**config.mk**
```make
export PLATFORM = ihp-sg13g2
export DESIGN_NAME = bsg_cache_nb_mhu_dma_arbiter
export DESIGN_NICKNAME = d
export VERILOG_FILES = /design/src/rtl/bsg_cache_nb_mhu_dma_arbiter.sv
export SDC_FILE = /design/constraint.sdc
export NUM_CORES = 1
export LEC_CHECK = 0
export BUFFER_PORTS_ARGS = -buffer_cell sg13g2_buf_4
export CAP_MARGIN = 20
export CORE_MARGIN = 25
export CORE_UTILIZATION = 39
export CTS_CLUSTER_SIZE = 8
export DETAILED_ROUTE_END_ITERATION = 16
export GPL_ROUTABILITY_DRIVEN = 0
export HOLD_SLACK_MARGIN = 0.08
export PLACE_DENSITY = 0.85
export SLEW_MARGIN = 20
export SYNTH_ARGS = -nofsm -noshare
export SYNTH_HDL_FRONTEND = slang
export SYNTH_SLANG_ARGS = --single-unit
```
**constraint.sdc**
```tcl
create_clock -name clk_i -period 1.9 [get_ports clk_i]
set_clock_uncertainty 0.15 [all_clocks]
set_input_delay 0.38 -clock clk_i [delete_from_list [all_inputs] [get_ports clk_i]]
set_output_delay 0.38 -clock clk_i [all_outputs]
set_load 0.01 [all_outputs]
```
**src/rtl/bsg_cache_nb_mhu_dma_arbiter.sv**
```systemverilog
// Round-robin lock arbiter that shares the non-blocking cache DMA command port among MSHR miss handlers.
// Grants in 1 cycle from IDLE; the owner keeps the lock until it drops busy; done pulses are demuxed by MSHR id.

package bsg_cache_nb_dma_pkg;
  typedef enum logic [2:0] {
    e_dma_nop              = 3'd0,
    e_dma_send_refill_addr = 3'd1,
    e_dma_send_evict_addr  = 3'd2,
    e_dma_get_refill_data  = 3'd3,
    e_dma_send_evict_data  = 3'd4
  } dma_cmd_e;
endpackage

module bsg_cache_nb_mhu_dma_arbiter
  import bsg_cache_nb_dma_pkg::*;
#(
  parameter int addr_width_p = 32,
  parameter int mshr_els_p   = 4,
  parameter int watchdog_p   = 1024,
  localparam int lg_mshr_els_lp = (mshr_els_p > 1) ? $clog2(mshr_els_p) : 1
) (
  input  logic                                      clk_i,
  input  logic                                      reset_n_i,

  input  dma_cmd_e [mshr_els_p-1:0]                 mhu_dma_cmd_i,
  input  logic [mshr_els_p-1:0][addr_width_p-1:0]   mhu_dma_addr_i,
  input  logic [mshr_els_p-1:0]                     mhu_req_busy_i,
  output logic [mshr_els_p-1:0]                     mhu_grant_o,
  output logic [mshr_els_p-1:0]                     mhu_dma_done_o,

  output dma_cmd_e                                  dma_cmd_o,
  output logic [addr_width_p-1:0]                   dma_addr_o,
  output logic [lg_mshr_els_lp-1:0]                 dma_mshr_id_o,
  input  logic                                      dma_done_i,
  input  logic [lg_mshr_els_lp-1:0]                 dma_done_id_i,

  output logic                                      hang_o
);

  localparam int hold_w_lp = $clog2(watchdog_p + 1);
  localparam int idx_w_lp  = lg_mshr_els_lp + 1;

  typedef enum logic {
    e_idle,
    e_locked
  } state_e;

  state_e                    r_state;
  logic [lg_mshr_els_lp-1:0] r_rr_ptr;
  logic [lg_mshr_els_lp-1:0] r_owner;
  logic [hold_w_lp-1:0]      r_hold_cnt;
  logic                      r_hang;

  logic [mshr_els_p-1:0]     w_req;
  logic                      w_any_req;
  logic [lg_mshr_els_lp-1:0] w_pick;
  logic [lg_mshr_els_lp-1:0] w_owner_inc;
  logic                      w_release;

  always_comb begin
    w_req = '0;
    for (int i = 0; i < mshr_els_p; i++) begin
      w_req[i] = (mhu_dma_cmd_i[i] != e_dma_nop);
    end
  end

  assign w_any_req = |w_req;

  // Walk downward from the farthest slot so the nearest request at/after rr_ptr wins last.
  always_comb begin
    logic [idx_w_lp-1:0] idx;
    w_pick = r_rr_ptr;
    idx    = '0;
    for (int k = mshr_els_p - 1; k >= 0; k--) begin
      idx = {1'b0, r_rr_ptr} + idx_w_lp'(k);
      if (idx >= idx_w_lp'(mshr_els_p)) begin
        idx = idx - idx_w_lp'(mshr_els_p);
      end
      if (w_req[idx[lg_mshr_els_lp-1:0]]) begin
        w_pick = idx[lg_mshr_els_lp-1:0];
      end
    end
  end

  assign w_owner_inc = (r_owner == lg_mshr_els_lp'(mshr_els_p - 1)) ? '0 : r_owner + 1'b1;
  assign w_release   = (r_state == e_locked) && !mhu_req_busy_i[r_owner];

  always_ff @(posedge clk_i or negedge reset_n_i) begin
    if (!reset_n_i) begin
      r_state    <= e_idle;
      r_rr_ptr   <= '0;
      r_owner    <= '0;
      r_hold_cnt <= '0;
      r_hang     <= 1'b0;
    end else begin
      case (r_state)
        e_idle: begin
          if (w_any_req) begin
            r_owner <= w_pick;
            r_state <= e_locked;
          end
        end
        e_locked: begin
          if (w_release) begin
            r_state    <= e_idle;
            r_rr_ptr   <= w_owner_inc;
            r_hold_cnt <= '0;
          end else if (r_hold_cnt != hold_w_lp'(watchdog_p)) begin
            r_hold_cnt <= r_hold_cnt + 1'b1;
            // hang becomes visible in the same cycle the counter reaches the limit
            if (r_hold_cnt == hold_w_lp'(watchdog_p - 1)) begin
              r_hang <= 1'b1;
            end
          end
        end
        default: r_state <= e_idle;
      endcase
    end
  end

  // Owner's command passes straight through; the release cycle is masked to nop.
  always_comb begin
    mhu_grant_o   = '0;
    dma_cmd_o     = e_dma_nop;
    dma_addr_o    = '0;
    dma_mshr_id_o = '0;
    if (r_state == e_locked) begin
      mhu_grant_o[r_owner] = 1'b1;
      dma_mshr_id_o        = r_owner;
      dma_addr_o           = mhu_dma_addr_i[r_owner];
      dma_cmd_o            = w_release ? e_dma_nop : mhu_dma_cmd_i[r_owner];
    end
  end

  always_comb begin
    mhu_dma_done_o = '0;
    for (int i = 0; i < mshr_els_p; i++) begin
      mhu_dma_done_o[i] = dma_done_i && (dma_done_id_i == lg_mshr_els_lp'(i));
    end
  end

  assign hang_o = r_hang;

endmodule

```
* After elaboration in Yosys (flattened, before gate mapping)
Index checks and enable logic that the tools add are counted.
** Storage, ports and cells
- Register bits after elaboration :: 17
** Operators by class
- Add/sub/neg operators :: 9
- Order comparisons :: 10
- Equality and inequality tests :: 6
- Mux-type cells :: 35
- Bitwise operators :: 2
- Reduce and logical (&&, ||, !) cells :: 18
** Operators by type and width (number)
- binary-select mux 32 bit (select 2 bit) :: 1
- two-way mux 32 bit :: 2
- two-way mux 11 bit :: 2
- two-way mux 2 bit :: 10
- < comparator 2 x 3 -> 1 bit, second input constant :: 5
- nonzero test 3 bit :: 4
- adder 11 x 1 -> 11 bit, second input constant :: 1
- equality test 11 x 10 -> 1 bit, second input constant :: 1
- inequality test 11 bit, second input constant :: 1
- binary-select mux 1 bit (select 2 bit) :: 5
- greater-or-equal comparator 3 bit, second input constant :: 3
- two-way mux 3 bit :: 3
- two-way mux 1 bit :: 8
- subtractor 2 x 1 -> 2 bit, second input constant :: 4
- adder 2 x 2 -> 3 bit, second input constant :: 2
- binary-select mux 3 bit (select 2 bit) :: 1
- equality test 2 bit, second input constant :: 3
- logical AND 1 bit :: 6
- AND reduction 2 bit :: 3
- two-way mux 4 bit :: 1
- AND reduction 4 bit :: 1
- OR reduction 4 bit :: 1
- adder 2 x 1 -> 3 bit, second input constant :: 1
- greater-or-equal comparator 2 x 3 -> 1 bit, second input constant :: 1
- 9 further kinds :: 10

* Longest topological paths before layout
- Depth in word-level cells :: 9
- Gate-level depth with buffers :: 7
- Gate-level depth less buffers :: 5

* Worst setup path after synthesis
Ideal clock, no wire load.
- Kind :: flip-flop to output port
- From :: register r_owner[0]
- To :: output port dma_addr_o[16]
- Arrival :: 0.871 ns
- Path slack :: 0.499 ns
- Cell stages (with the launch flop) :: 6
- Path buffers :: 3
- Cells stage by stage :: dfrbpq_1 > buf_1 > buf_4 > buf_8 > mux4_1 > and2_1
** Between the ends
- Word-level cells in the longest chain between the ends :: 3
** Ends and longest elaborated chain
- from (decl) :: line 50 : logic [lg_mshr_els_lp-1:0] r_owner;
- from (signal assigned) :: line 99 : r_owner <= w_pick;
- binary-select mux 32 bit (select 2 bit) :: line 130 : dma_addr_o = mhu_dma_addr_i[r_owner];
- two-way mux 32 bit (not written as such) :: line 130
- two-way mux 32 bit :: line 127 : if (r_state == e_locked) begin
- to (decl) :: line 32 : output logic [addr_width_p-1:0] dma_addr_o,
Every way passes these cells. The select of a mux whose other input is x is not followed.

* Final worst setup path
- From :: register r_owner[0]
- To :: output port dma_addr_o[7]
The elaborated chain is that of the path after synthesis.

==> flow_summary.toml <==
[detailed_routing]
drt-pass1-iter-count = 4
drt-metal2-wl_um = 8670
wl_um = 15600
avgViaCountPerCell = 5.83
drtIter0Drc = 204
wl_metal3_um = 6400
antenna_left = 0
vias = 2447
wl_metal4_um = 489
top_layer_used = "Metal4"
routedWlPerCell_um = 37.1
post-route-drc-count = 0

[sta]
worst_slew_pin_slew_ns = 0.355
max_slew_margin = 0.858
grt_setup_unrepaired = "no"
fmax_mhz = 558
tns_ns = 0
fin_hold_ws_ns = 0.167
finalHoldViolCount = 0
drv_fanout = 0
period_needed_ns = 1.79
period_share = 0.943
slew_violations = 0
setup_viol = 0

[floorplan]
num_io_pins = 195
nWellTaps = 0
die-area_sq_um = 21700
start_util = 0.405
core-area_sq_um = 9120
die_w_um = 147
num_rows = 25
dieHeight_um = 147

[synthesis]
synth_top_cell_area_share = 0.372
synth_area_sq_um = 3690
ys_seq_elements = 17
yosys.area.top_type = "mux4_1"
ys_seq_area_frac = 0.226
syn_avg_cell_area_sq_um = 17.5
syn-num-nets = 360
ys_types = 28
ys_warn_count = 1
synth_area_leaders = "mux4_1 (37%), dfrbpq_1 (23%), and2_1 (8.1%)"
synth_cells = 211

[clock_tree]
cts-buffers-inserted = 5
htreeDepth = 2
clockBufferDepth = 2
cts_tree = "done"
clkTransAtPathRegs_ns = 0.04
cts-root-buf = "buf_4"
clock_sinks = 17
clk_latency_ns = 0.18

[worst_hold_path]
hold_class = "register to register"
min_path_cells = 1
hold_start = "hang_o$_DFFE_PN0P_"
min_to = "hang_o$_DFFE_PN0P_"

[global_routing]
grt_pass1_wl_um = 21500
grt_pass1_vias = 2520
antenna_found_initial = 0
track_usage = 0.0937
grt_max_degree = 9
gr-total-overflow = 0

[critical_path]
crit_type = "register to output port"
timing.rr.end = "r_hold_cnt[10]$_DFFE_PN0P_"
r2r_start = "r_hold_cnt[0]$_DFFE_PN0P_"
worst-path-max-fanout = 8
worst_setup_path_start_kind = "register"
worstPathRequired_ns = 1.37
ff2ff_path_depth = 5
r2r_slack_ns = 0.46
crit_arrival_ns = 1.26
end_kind = "output port"

[outcome]
status = "finished clean"

[placement]
post_dp_cell_area_sq_um = 6520
io_buffers = 194
dpl.cell_count = 412
post-dp-hpwl_um = 14300

[finish]
final_cells = 420
final_common_cell = "buf_4"
mostFrequentLayoutCells = "buf_4 (199), mux4_1 (36), and2_1 (33), buf_1 (21)"
drive_gt1_frac = 0.486
nets = 568
num_antenna_cells = 0
design_area_sq_um = 6620
area_growth_pct = 79.3

[power]
peakVddDrop_uv = 5390
powerDensity_nw_per_um2 = 516
leakage_uw = 0.226

[run]
cap_viol_max_count = 0
-- cell type report --
class	count	area, sq um
Clock inverter	3	16.3
Inverter	14	76.2
Sequential cell	17	833
Timing Repair Buffer	217	2990
Clock buffer	5	72.6
Multi-Input combinational cell	164	2630
Fill cell	412	2500
-- registers in the layout, indices dropped and copies added, names as in the netlist --
signal,flops
hang_o,1
r_owner,2
r_hold_cnt,11
r_state,1
r_rr_ptr,2
-- synth_stat cells (all sizes together) --
cell type  number
a21o            2
a21oi           3
a22oi           6
and2           33
and3            3
buf            16
dfrbpq         17
inv            14
mux2            4
mux4           36
nand2           8
nand2b          4
nand3           6
nand4           6
nor2           16
nor2b           4
nor3            7
nor4            4
o21ai          13
or2             1
or3             2
xnor2           2
xor2            4
-- worst max-delay path: stages (launching register included) --
cell and delay, ns:
dfrbpq_1 0.26, buf_1 0.33, mux4_1 0.31, and2_1 0.09
buf_4 0.08
-- logic make-up after synthesis --
family,Yosys count,synth area share
AOI/OAI and AO/OA,24,0.0639
xor gates and xnor gates,6,0.0236
buffers and inverters,30,0.0610
DFF,17,0.226
muxes,40,0.392
and+or+nand+nor,94,0.234
-- layer usage --
metal | GRT usage | vias to the layer above
Metal3 | 0.134 | 72
Metal1 | - | 1259
Metal5 | 0 | -
Metal2 | 0.253 | 1116
Metal4 | 0.00191 | 0
-- how the worst max path moves through the flow --
| stage | startpoint | endpoint | slack [ns] | cells past startpoint |
|---|---|---|---|---|
| floorplan | r_owner[0]$_DFFE_PN0P_ | dma_addr_o[16] | 0.50 | 5 |
| global placement | r_owner[0]$_DFFE_PN0P_ | dma_addr_o[27] | 0.30 | 4 |
| detailed placement | mhu_req_busy_i[0] | dma_cmd_o[0] | 0.22 | 5 |
| CTS | r_owner[0]$_DFFE_PN0P_ | dma_addr_o[23] | 0.05 | 4 |
| global route | r_owner[0]$_DFFE_PN0P_ | dma_addr_o[0] | 0.04 | 4 |
| finish | r_owner[0]$_DFFE_PN0P_ | dma_addr_o[7] | 0.11 | 4 |
-- per-stage QoR --
stage,utilization,setup WS (ns),total power (uW)
3_3_place_gp,0.716,0.302,3180
5_1_grt,0.726,0.0380,3600
3_5_place_dp,0.716,0.219,3240
2_1_floorplan,-,0.499,2240
4_1_cts,0.725,0.0510,3440
6_report,0.726,0.109,3410
-- report_power, final --
group          internal [uW]  switching, uW
combinational           1570            978
clock                    101           87.5
sequential               597           76.1
total                   2270           1140
-- timing repair --
item	CTS	global route
setup buffers	0	0
hold buffers	0	0
endpoints found under the setup margin	0	2
resized for setup	0	1
No activity file was read; power rests on OpenSTA's default activity.
